### config.mk
export PLATFORM = asap7
export DESIGN_NAME = snn_img_sequencer
export DESIGN_NICKNAME = d
export VERILOG_FILES = /design/src/rtl/snn_img_sequencer.sv
export SDC_FILE = /design/constraint.sdc
export NUM_CORES = 1
export LEC_CHECK = 0
export BUFFER_PORTS_ARGS = -buffer_cell BUFx2_ASAP7_75t_R
export CORE_MARGIN = 1.2
export CORE_UTILIZATION = 56
export CORNER = BC
export CTS_BUF_LIST = BUFx4_ASAP7_75t_R BUFx8_ASAP7_75t_R
export CTS_CLUSTER_SIZE = 24
export DETAILED_ROUTE_END_ITERATION = 10
export PLACE_DENSITY = 0.83
export SLEW_MARGIN = 20
export SYNTH_ARGS = -nofsm -noshare
export SYNTH_HDL_FRONTEND = slang
export SYNTH_SLANG_ARGS = --single-unit
export TNS_END_PERCENT = 10
### constraint.sdc
# times in ps, capacitances in fF
create_clock -name clk -period 460 [get_ports clk]
set_clock_uncertainty 20 [all_clocks]
set_input_delay 23 -clock clk [delete_from_list [all_inputs] [get_ports clk]]
set_output_delay 23 -clock clk [all_outputs]
set_load 1 [all_outputs]
### src/rtl/snn_img_sequencer.sv
// snn_img_sequencer: streams N_IMG images of T_STEPS spike vectors from a sync-read
// RAM into the SNN core. It counts output spikes per neuron, picks the winning
// neuron by argmax, and holds the result on the board LEDs for HOLD_CYC cycles.
//
// Handshake: a beat is a single-cycle valid_board pulse. ips is valid in that cycle
// and is held until the next beat. The core acknowledges each timestep with a
// single-cycle TU_incre pulse, and each acknowledgement releases the next beat.
// ram_data is trusted only one cycle after ram_addr moves. An acknowledgement that
// arrives before that point is kept as pending and served on the next ready cycle.
module snn_img_sequencer #(
    parameter int M        = 256,
    parameter int N        = 8,
    parameter int T_STEPS  = 500,
    parameter int N_IMG    = 2,
    parameter int HOLD_CYC = 50000,
    parameter int CNT_W    = 8,
    parameter int ADDR_W   = 16,
    localparam int WW = (N > 1) ? $clog2(N) : 1,
    localparam int IW = (N_IMG > 1) ? $clog2(N_IMG) : 1
) (
    input  logic              clk,
    input  logic              rst_n,
    input  logic              enable,
    output logic [ADDR_W-1:0] ram_addr,
    input  logic [M-1:0]      ram_data,
    output logic [M-1:0]      ips,
    output logic              valid_board,
    output logic              nxt_img,
    input  logic [N-1:0]      ops,
    input  logic              TU_incre,
    output logic [WW-1:0]     winner,
    output logic              winner_valid,
    output logic [IW-1:0]     img_idx,
    output logic              led_hold,
    output logic              led_done
);

    localparam int TW = $clog2(T_STEPS + 1);
    localparam int HW = $clog2(HOLD_CYC + 1);
    localparam logic [CNT_W-1:0] CNT_MAX = '1;

    typedef enum logic [2:0] {IDLE, FEED, SCAN, HOLD, DONE} state_t;

    state_t           state;
    logic             data_rdy;
    logic             pending;
    logic [TW-1:0]    beat_cnt;
    logic [TW-1:0]    tu_cnt;
    logic [HW-1:0]    hold_cnt;
    logic [WW-1:0]    scan_idx;
    logic [WW-1:0]    best_idx;
    logic [CNT_W-1:0] best_val;
    logic [CNT_W-1:0] cnt [N];

    logic beat_ok;
    logic pend_set;
    logic cand_gt;

    // Beat issue, pending capture and argmax compare decisions for this cycle
    always_comb begin
        beat_ok  = 1'b0;
        pend_set = 1'b0;
        cand_gt  = 1'b0;
        if (state == FEED && beat_cnt < TW'(T_STEPS)) begin
            beat_ok  = data_rdy && (beat_cnt == '0 || pending || TU_incre);
            pend_set = !data_rdy && TU_incre && beat_cnt != '0;
        end
        cand_gt = cnt[scan_idx] > best_val;
    end

    // Sequencer FSM with registered outputs, spike counters and argmax
    always_ff @(posedge clk or negedge rst_n) begin
        if (!rst_n) begin
            state        <= IDLE;
            ram_addr     <= '0;
            ips          <= '0;
            valid_board  <= 1'b0;
            nxt_img      <= 1'b0;
            winner       <= '0;
            winner_valid <= 1'b0;
            img_idx      <= '0;
            led_hold     <= 1'b0;
            led_done     <= 1'b0;
            data_rdy     <= 1'b0;
            pending      <= 1'b0;
            beat_cnt     <= '0;
            tu_cnt       <= '0;
            hold_cnt     <= '0;
            scan_idx     <= '0;
            best_idx     <= '0;
            best_val     <= '0;
            for (int i = 0; i < N; i++) cnt[i] <= '0;
        end else begin
            valid_board <= 1'b0;
            nxt_img     <= 1'b0;
            data_rdy    <= 1'b1;
            if (!enable && state != IDLE) begin
                // Run switch off: abandon the run and return everything to its start values
                state        <= IDLE;
                ram_addr     <= '0;
                data_rdy     <= (ram_addr == '0);
                ips          <= '0;
                winner       <= '0;
                winner_valid <= 1'b0;
                img_idx      <= '0;
                led_hold     <= 1'b0;
                led_done     <= 1'b0;
                pending      <= 1'b0;
                beat_cnt     <= '0;
                tu_cnt       <= '0;
                hold_cnt     <= '0;
                for (int i = 0; i < N; i++) cnt[i] <= '0;
            end else begin
                case (state)
                    IDLE: begin
                        if (enable) state <= FEED;
                    end
                    FEED: begin
                        if (beat_ok) begin
                            valid_board <= 1'b1;
                            ips         <= ram_data;
                            ram_addr    <= ram_addr + ADDR_W'(1);
                            data_rdy    <= 1'b0;
                            beat_cnt    <= beat_cnt + TW'(1);
                            pending     <= 1'b0;
                            if (beat_cnt == '0) begin
                                nxt_img      <= (img_idx != '0);
                                winner_valid <= 1'b0;
                            end
                        end else if (pend_set) begin
                            pending <= 1'b1;
                        end
                        if (TU_incre && tu_cnt < TW'(T_STEPS)) begin
                            tu_cnt <= tu_cnt + TW'(1);
                            for (int i = 0; i < N; i++) begin
                                if (ops[i] && cnt[i] != CNT_MAX) cnt[i] <= cnt[i] + CNT_W'(1);
                            end
                        end
                        if (tu_cnt == TW'(T_STEPS)) begin
                            state    <= SCAN;
                            scan_idx <= '0;
                            best_idx <= '0;
                            best_val <= '0;
                        end
                    end
                    SCAN: begin
                        if (cand_gt) begin
                            best_idx <= scan_idx;
                            best_val <= cnt[scan_idx];
                        end
                        if (scan_idx == WW'(N - 1)) begin
                            winner       <= cand_gt ? scan_idx : best_idx;
                            winner_valid <= 1'b1;
                            led_hold     <= 1'b1;
                            hold_cnt     <= '0;
                            state        <= HOLD;
                        end else begin
                            scan_idx <= scan_idx + WW'(1);
                        end
                    end
                    HOLD: begin
                        if (hold_cnt == HW'(HOLD_CYC - 1)) begin
                            led_hold <= 1'b0;
                            if (img_idx == IW'(N_IMG - 1)) begin
                                led_done <= 1'b1;
                                state    <= DONE;
                            end else begin
                                img_idx  <= img_idx + IW'(1);
                                beat_cnt <= '0;
                                tu_cnt   <= '0;
                                pending  <= 1'b0;
                                for (int i = 0; i < N; i++) cnt[i] <= '0;
                                state    <= FEED;
                            end
                        end else begin
                            hold_cnt <= hold_cnt + HW'(1);
                        end
                    end
                    DONE: begin
                        state <= DONE;
                    end
                    default: state <= IDLE;
                endcase
            end
        end
    end

endmodule

==> impl_metrics.env, run 1 <==
export IMPL_p_seq_share_pct=26.7
export IMPL_hold_start="ram_data[138]"
export IMPL_period_share_pct=84.1
export IMPL_critPathCaptureType="register"
export IMPL_power_frac_comb_pct=58.6
export IMPL_start_kind="register"
export IMPL_wl_microns=12800
export IMPL_dpl_hpwl_microns=5940
export IMPL_overflow=0
export IMPL_yosys_top_cells_area="DFFASRHQNx1, OA211x2, OR2x2"
export IMPL_regArea_sq_um=151
export IMPL_p_int_mw=4.65
export IMPL_crit_chain="AND2x4, AND2x2, OA21x2, OA211x2, BUFx6f, OR2x2, OA211x2, BUFx2"
export IMPL_die_area_sq_um=640
export IMPL_status="completed"
export IMPL_detail_route_first_pass_iterations=5
export IMPL_clockBufferDepth=3
export IMPL_hold_violations=0
export IMPL_initial_core_util_pct=56.7
export IMPL_clock_latency_ps=66
export IMPL_cts_sinks=398
export IMPL_p_leak_nw=226
export IMPL_netlist_instances=2032
export IMPL_timing_rr_start="state[2]"
export IMPL_rsz0062_at_grt="no"
export IMPL_die_h_microns=25.3
export IMPL_setup_viol=0
export IMPL_drive_gt1_share_pct=60.7
export IMPL_fp_dieW_microns=25.3
export IMPL_hold_depth=6
export IMPL_ys_types=43
export IMPL_ys_seq_area_share_pct=51.3
export IMPL_slew_violations=0
export IMPL_grt_max_degree=210
export IMPL_syn_area_per_cell_sq_um=0.145
export IMPL_power_density_nw_per_um2=17300
export IMPL_path_common_cell="OA211x2"
export IMPL_grt_pass1_vias=25000
export IMPL_vdd_drop_max_uv=6170
export IMPL_drv_cap=0
export IMPL_area_growth_pct=49.1
export IMPL_arrival_ps=431
export IMPL_cp_num_buf_inv=2
export IMPL_path_max_fanout=90
export IMPL_synth_seq_cells=398
export IMPL_antenna_left=0
export IMPL_critPathTopFamily="compound AO/OA/AOI/OAI gates"
export IMPL_place_gp_congestion=0.646
export IMPL_wl_per_cell_microns=3.08
export IMPL_max_freq_mhz=2590
export IMPL_dr_first_iter_drc_count=954
export IMPL_ctsHtreeMaxLevel=2
export IMPL_synth_top_area_share_pct=51.3
export IMPL_p_sw_share_pct=38.5
export IMPL_nFillCells=1695
export IMPL_port_buffers=548
export IMPL_tightest_slew_ps=225
export IMPL_p_switching_mw=2.91
export IMPL_vias_per_cell=7.82
export IMPL_multiInputGateArea_sq_um=118
export IMPL_worstHoldPathType="in -> reg"
export IMPL_antenna_cells=0
export IMPL_finalPower_mw=7.56
export IMPL_cts_buffers=46
export IMPL_clockPowerShare_pct=14.8
export IMPL_critPathKind="reg -> reg"
export IMPL_coreArea_sq_um=518
export IMPL_netlist_area_sq_um=294
export IMPL_crit_required_ps=504
export IMPL_ioPinCount=549
export IMPL_postCtsSetupBuffers=0
export IMPL_layout_nets=4242
export IMPL_root_buffer="BUFx8"
export IMPL_cpPeakStageDelay_ps=62
export IMPL_setup_tns_final_ps=0
export IMPL_via_count=32600
export IMPL_drc=0
export IMPL_timing_final_crit_period_ps=387
export IMPL_rows=84
export IMPL_clk_pin_slew_ps=17
export IMPL_track_usage_pct=18.5
export IMPL_rr_worst_depth=8
export IMPL_worst_hold_slack_ps=1.82
export IMPL_maxSlewHeadroom_pct=29.7
export IMPL_slowest_stage="DFFASRHQNx1"
export IMPL_crit_cells=8
export IMPL_yosysTopAreaCell="DFFASRHQNx1"
export IMPL_yosys_warnings=1
export IMPL_cts_tree="done"
export IMPL_grt_pass1_wl_microns=14900
export IMPL_startpoint="state[2]"
sequential cells by signal (all words and copies together) (netlist names), 3 cells and up:
register,cells
scan_idx,3
winner,3
best_val,8
beat_cnt,9
ips,256
tu_cnt,9
hold_cnt,16
ram_addr,16
cnt,64
state,3
best_idx,3
power by group through the flow:
stage | combinational (mW) | clock (mW) | sequential (mW)
2_1_floorplan | 2.89 | 0 | 1.90
3_3_place_gp | 3.40 | 0 | 1.97
3_5_place_dp | 3.45 | 0 | 1.98
4_1_cts | 3.91 | 1.08 | 1.96
5_1_grt | 4.47 | 1.14 | 2.03
6_report | 4.43 | 1.12 | 2.02
worst paths after layout:
check | endpoint | slack, ps
min in group asynchronous | ips[184] | 2
worst min register to register | cnt[2] | 22
worst max-delay path | ips[174] | 73
max in group asynchronous | valid_board | 295
worst min-delay path | ips[138] | 2
worst max register to register | ips[174] | 73
logic make-up after synthesis:
group	Yosys count	share of synthesized area, %
xor+xnor	19	1.04
other cells	1	0.0149
buf+inv	474	8.49
flops	398	51.3
simple gates	593	18.1
compound gates	544	20.9
fa+ha+maj	3	0.134
tightest hold or removal path: stages:
cell and delay, ps:
BUFx2 10, BUFx2 12, BUFx2 12, BUFx2 12, OA211x2 21, BUFx2 14
through the flow:
| step | cell area, sq um | std cells | setup WS, ps | util (%) |
|---|---|---|---|---|
| 2_1_floorplan | 311 | 2429 | 128 | - |
| 3_3_place_gp | 349 | 3038 | 99.4 | 67.3 |
| 3_5_place_dp | 349 | 3038 | 96.0 | 67.3 |
| 4_1_cts | 406 | 3735 | 91.4 | 78.3 |
| 5_1_grt | 438 | 4168 | 77.1 | 84.6 |
| 6_report | 438 | 4168 | 73.3 | 84.6 |
metal layers:
layer  global-route usage (%)  share of wire, %  routed length, microns
M3                       37.7                46                    5890
M4                       9.71                21                    2720
M7                      0.131             0.093                      12
M2                       37.0                23                    2960
M5                       6.60               9.5                    1230
M6                    0.00969              0.30                      38
cell usage in the layout (no fill, tap or decap), types with 5 or more instances in the layout:
cell         instances
AND2x2              44
AND3x1              33
AND4x1              17
AO211x2              6
AO21x1              83
AO32x1              17
AO33x2               6
AOI21x1             24
BUFx2             1599
BUFx3               17
BUFx4               16
BUFx6f               6
BUFx8               57
DFFASRHQNx1        398
INVx1              343
NAND2x1             67
NOR2x1              20
NOR3x1               5
OA211x2            272
OA21x2              59
OAI21x1             65
OR2x2              305
OR3x1               75
OR4x1               12
OR5x1                5
TIEHIx1            398
XNOR2x2             13
XOR2x2               6
synthesized netlist by cell type (all sizes together):
library cell and instances:
AND2 45, AND3 35, AND4 17, AND5 2, AO21 84, AO211 6
AO22 4, AO221 2, AO32 17, AO33 6, AOI21 24, AOI22 2
AOI221 1, BUF 130, DFFASRHQN 398, INV 344, MAJ 3, NAND2 68
NAND3 1, NOR2 21, NOR3 5, OA21 59, OA211 272, OA31 1
OAI21 65, OAI22 1, OR2 305, OR3 76, OR4 13, OR5 5
TIEHI 1, XNOR2 13, XOR2 6
what timing repair did:
action                                  CTS  global route
endpoints found under the hold margin   449           329
hold buffers                            623           430
endpoints found under the setup margin    0             0
final cells by class:
class                      count  share of cell area, %
clock buffer                  71                   2.57
clock inverter                 3                 0.0566
inverter                     344                   3.44
multi-input combinational   1159                   27.0
sequential                   398                   34.4
tap                          168                   1.12
tie                          398                   3.97
timing repair buffer        1627                   27.4
(Power assumes the default switching activity.)
==> run 2: changes to the inputs <==
==> constraint.sdc (replaced) <==
# times in ps, capacitances in fF
create_clock -name clk -period 372 [get_ports clk]
set_clock_uncertainty 20 [all_clocks]
set_input_delay 18.6 -clock clk [delete_from_list [all_inputs] [get_ports clk]]
set_output_delay 18.6 -clock clk [all_outputs]
set_load 1 [all_outputs]
==> impl_metrics.env, run 2 (synthesis results as in run 1) <==
export IMPL_setup_viol=120
export IMPL_root_buffer="BUFx8"
export IMPL_wl_microns=13700
export IMPL_die_area_sq_um=640
export IMPL_dr_first_iter_drc_count=1268
export IMPL_tightest_slew_ps=298
export IMPL_slew_violations=0
export IMPL_slowest_stage="NAND2x1"
export IMPL_antenna_left=0
export IMPL_grt_pass1_vias=25300
export IMPL_hold_violations=0
export IMPL_worstHoldPathType="in -> reg"
export IMPL_final_cell_mix="BUFx2, DFFASRHQNx1, TIEHIx1"
export IMPL_place_gp_congestion=0.654
export IMPL_grt_max_degree=184
export IMPL_setup_tns_final_ps=-3314
export IMPL_layout_nets=4384
export IMPL_die_h_microns=25.3
export IMPL_drc=0
export IMPL_pre_cts_ws_ps=19.6
export IMPL_clockBufferDepth=3
export IMPL_regMostFlops="ips"
export IMPL_vias_per_cell=7.92
export IMPL_final_common_cell="BUFx2"
export IMPL_vdd_drop_max_uv=6440
export IMPL_reg_largest_list="ips x256, cnt x64"
export IMPL_postCtsSetupBuffers=0
export IMPL_initial_core_util_pct=56.7
export IMPL_crit_chain="AND2x4, AO21x2, BUFx6f, NAND2x1, OR2x2, OR3x1, OAI21x1"
export IMPL_largest_reg_flops=256
export IMPL_critPathKind="reg -> reg"
export IMPL_p_leak_nw=233
export IMPL_drive_gt1_share_pct=62.1
export IMPL_maxSlewHeadroom_pct=6.82
export IMPL_drv_cap=0
export IMPL_ioPinCount=549
export IMPL_ctsHtreeMaxLevel=2
export IMPL_dpl_hpwl_microns=6080
export IMPL_fp_dieW_microns=25.3
export IMPL_cts_sinks=398
export IMPL_worst_slack_ps=-39.1
export IMPL_track_usage_pct=19.1
export IMPL_wl_m2_microns=2970
export IMPL_detail_route_first_pass_iterations=5
export IMPL_clock_latency_ps=70
export IMPL_cpPeakStageDelay_ps=93
export IMPL_power_density_nw_per_um2=21300
export IMPL_rows=84
export IMPL_via_count=34200
export IMPL_overflow=0
export IMPL_cts_buffers=45
export IMPL_status="complete, but fails checks"
export IMPL_critPathCaptureType="register"
export IMPL_timing_final_crit_period_ps=411
export IMPL_violations="negative setup slack"
export IMPL_max_freq_mhz=2430
export IMPL_period_share_pct=110
export IMPL_clk_pin_slew_ps=14
export IMPL_wl_m3_microns=6240
export IMPL_port_buffers=548
export IMPL_area_growth_pct=53.0
export IMPL_grt_pass1_wl_microns=15300
export IMPL_antenna_cells=0
export IMPL_coreArea_sq_um=518
export IMPL_crit_required_ps=413
export IMPL_start_kind="register"
export IMPL_wl_per_cell_microns=3.18
export IMPL_path_max_fanout=108
export IMPL_cts_tree="done"
export IMPL_arrival_ps=452
export IMPL_dr_wl_m4_microns=3040
[run 2: changes by cell type in the layout (fill, tap and decap cells not counted), sizes merged]
cell	change
BUF	+150
INV	+1
[run 2: per-stage QoR]
stage	hold slack [ps]	area [sq um]	power, mW	std cells	utilization [%]
floorplan	-18.3	311	5.92	2429	-
global placement	9.04	351	6.70	3056	67.7
detailed placement	7.93	351	6.77	3056	67.7
CTS	-49.8	409	8.74	3768	79.0
global route	-1.00	449	9.66	4319	86.8
finish	0.0142	449	9.58	4319	86.8
[run 2: worst max-delay path: cells and delay by family (launching register included)]
family	cells	cell delay (ps)
compound gates	2	28
buf+inv	1	19
simple gates	4	179
flops	1	62
[run 2: area by class of cell]
class                           count  area, sq um
Clock buffer                       78         12.2
Clock inverter                      4        0.248
Fill cell                        1564         68.6
Inverter                          344         15.1
Multi-Input combinational cell   1159          118
Sequential cell                   398          151
Tap cell                          168         4.90
Tie cell                          398         17.4
Timing Repair Buffer             1770          131
[run 2: worst paths after layout]
kind	from	endpoint	slack [ps]	cells after the start
worst min register to register	cnt[50]	cnt[50]	22	1
max in group asynchronous	rst_n	cnt[23]	217	7
min in group asynchronous	rst_n	hold_cnt[12]	6	6
worst min-delay path	ram_data[24]	ips[24]	0.01	6
worst max-delay path	state[2]	cnt[50]	-39	7
worst max register to register	state[2]	cnt[50]	-39	7
[run 2: where the power goes]
group	internal (mW)	switching (mW)
clock network	0.829	0.637
logic	2.96	2.64
registers	2.06	0.442
[run 2: layer usage]
layer / part of all wire (%) / up-vias / GRT usage, %
M4: 22 / 1274 / 9.76
M3: 45 / 5544 / 39.7
M6: 0.88 / 18 / 0
M2: 22 / 16700 / 37.7
M7: 0.47 / - / 0
M5: 9.5 / 136 / 7.08
M1: - / 10500 / -
[run 2: timing repair]
| item | in CTS | in global routing |
|---|---|---|
| hold buffers | 630 | 550 |
| hold endpoints to repair | 432 | 331 |
| setup endpoints to repair | 0 | 24 |
==> run 3: changes to the inputs <==
--- a/config.mk
+++ b/config.mk
@@ -7,12 +7,12 @@
 export LEC_CHECK = 0
 export BUFFER_PORTS_ARGS = -buffer_cell BUFx2_ASAP7_75t_R
 export CORE_MARGIN = 1.2
-export CORE_UTILIZATION = 56
+export CORE_UTILIZATION = 61
 export CORNER = BC
 export CTS_BUF_LIST = BUFx4_ASAP7_75t_R BUFx8_ASAP7_75t_R
 export CTS_CLUSTER_SIZE = 24
 export DETAILED_ROUTE_END_ITERATION = 10
-export PLACE_DENSITY = 0.83
+export PLACE_DENSITY = 0.9
 export SLEW_MARGIN = 20
 export SYNTH_ARGS = -nofsm -noshare
 export SYNTH_HDL_FRONTEND = slang
==> constraint.sdc (replaced) <==
# times in ps, capacitances in fF
create_clock -name clk -period 500 [get_ports clk]
set_clock_uncertainty 20 [all_clocks]
set_input_delay 25 -clock clk [delete_from_list [all_inputs] [get_ports clk]]
set_output_delay 25 -clock clk [all_outputs]
set_load 1 [all_outputs]
==> impl_metrics.env, run 3 (synthesis results as in run 1) <==
export IMPL_status="completed"
export IMPL_power_density_nw_per_um2=16300
export IMPL_rsz0062_at_grt="no"
export IMPL_fp_dieW_microns=24.3
export IMPL_clock_latency_ps=69
export IMPL_drv_cap=0
export IMPL_m2_usage_pct=41.7
export IMPL_critPathKind="reg -> reg"
export IMPL_reg_largest_list="ips x256, cnt x64"
export IMPL_cts_buffers=45
export IMPL_path_max_fanout=17
export IMPL_coreArea_sq_um=472
export IMPL_maxSlewHeadroom_pct=10.9
export IMPL_final_common_cell="BUFx2"
export IMPL_crit_chain="INVx3, AND2x2, AO33x2, AOI221x1, XNOR2x2, OR4x1, OR3x1, NAND3x1, AO32x1"
export IMPL_die_area_sq_um=593
export IMPL_detail_route_first_pass_iterations=6
export IMPL_clockBufferDepth=3
export IMPL_arrival_ps=439
export IMPL_setup_viol=0
export IMPL_busiest_layer="M3"
export IMPL_dp_cells=3024
export IMPL_wl_m2_microns=2830
export IMPL_largest_reg_flops=256
export IMPL_clk_pin_slew_ps=14
export IMPL_m3_usage_pct=41.9
export IMPL_via_count=34200
export IMPL_port_buffers=548
export IMPL_slowest_stage="DFFASRHQNx1"
export IMPL_max_freq_mhz=2460
export IMPL_nFillCells=1021
export IMPL_tightest_slew_ps=285
export IMPL_wl_m3_microns=6500
export IMPL_dpl_hpwl_microns=5840
export IMPL_stdcell_count=4155
export IMPL_vdd_drop_max_uv=9390
export IMPL_period_share_pct=81.3
export IMPL_area_growth_pct=48.8
export IMPL_slew_violations=0
export IMPL_wl_per_cell_microns=3.46
export IMPL_use_m4_pct=11.5
export IMPL_ctsHtreeMaxLevel=2
export IMPL_root_buffer="BUFx8"
export IMPL_regMostFlops="ips"
export IMPL_rows=80
export IMPL_die_h_microns=24.3
export IMPL_layout_nets=4235
export IMPL_grt_max_degree=202
export IMPL_ioPinCount=549
export IMPL_grt_pass1_wl_microns=15500
export IMPL_cts_tree="done"
export IMPL_dr_first_iter_drc_count=1369
export IMPL_antenna_left=0
export IMPL_wl_microns=14400
export IMPL_cp_num_buf_inv=1
export IMPL_grt_pass1_vias=25200
export IMPL_final_cell_mix="BUFx2, DFFASRHQNx1, TIEHIx1"
export IMPL_p_leak_nw=225
export IMPL_final_util_pct=92.5
export IMPL_setup_tns_final_ps=0
export IMPL_place_gp_congestion=0.634
export IMPL_critPathCaptureType="register"
export IMPL_cts_sinks=398
export IMPL_antenna_cells=0
export IMPL_timing_final_crit_period_ps=406
export IMPL_drc=0
export IMPL_start_kind="register"
export IMPL_initial_core_util_pct=62.2
export IMPL_critPathTopFamily="simple AND/OR/NAND/NOR gates"
export IMPL_cpPeakStageDelay_ps=88
export IMPL_hold_violations=0
export IMPL_overflow=0
export IMPL_vias_per_cell=8.23
export IMPL_track_usage_pct=20.9
export IMPL_crit_required_ps=533
export IMPL_drive_gt1_share_pct=60.6
export IMPL_worstHoldPathType="in -> reg"
export IMPL_dr_wl_m4_microns=3320
run 3: changes by cell type in the layout (fill, tap and decap cells not counted), sizes merged:
cell / delta
BUF: -158
INV: +2
run 3: through the flow:
stage                     power, mW  hold slack (ps)  worst slack [ps]  instance area (sq um)
after floorplan                4.41            -11.9               168                    311
after global placement         4.94             20.0               111                    348
after detailed placement       5.00             20.4               106                    348
after CTS                      6.40            -43.7               105                    405
after global routing           7.14             2.54              90.1                    437
final                          7.12             4.68              93.7                    437
run 3: worst paths after layout:
| kind | from | to | slack, ps | depth (start not counted) |
|---|---|---|---|---|
| max | scan_idx[1] | best_val[3] | 94 | 9 |
| min | ram_data[12] | ips[12] | 5 | 6 |
| max reg2reg | scan_idx[1] | best_val[3] | 94 | 9 |
| min reg2reg | cnt[26] | cnt[26] | 21 | 1 |
| max in group asynchronous | rst_n | ips[30] | 358 | 7 |
| min in group asynchronous | rst_n | hold_cnt[15] | 6 | 6 |
run 3: timing repair:
action | 4_1_cts | 5_1_grt
endpoints found under the hold margin | 447 | 305
hold buffers | 623 | 431
setup buffers | 0 | 0
run 3: cell type report:
cell class	count	area [sq um]	share of cell area, %
tie cells	398	17.4	3.98
repair buffers	1621	120	27.3
clock buffers	69	11.1	2.54
flip-flops and latches	398	151	34.5
inverters	344	15.1	3.45
multi-input cells	1159	118	27.0
clock inverters	6	0.437	0.100
well taps	160	4.67	1.07
run 3: power by group:
part | switching [mW] | total (mW) | internal (mW)
clock | 0.486 | 1.06 | 0.570
combinational | 2.00 | 4.19 | 2.18
sequential | 0.339 | 1.87 | 1.54
run 3: worst register-to-register path, stage delays in order (launching register included):
cell and delay, ps:
DFFASRHQNx1 88, INVx3 33, AND2x2 30, AO33x2 34, AOI221x1 19, XNOR2x2 29
OR4x1 41, OR3x1 43, NAND3x1 34, AO32x1 24
run 3: per-layer routing:
metal,vias to the layer above,share of wire [%]
M5,149,10
M7,-,0.79
M3,6005,45
M6,30,1.2
M4,1310,23
M2,16500,20
M1,10200,-
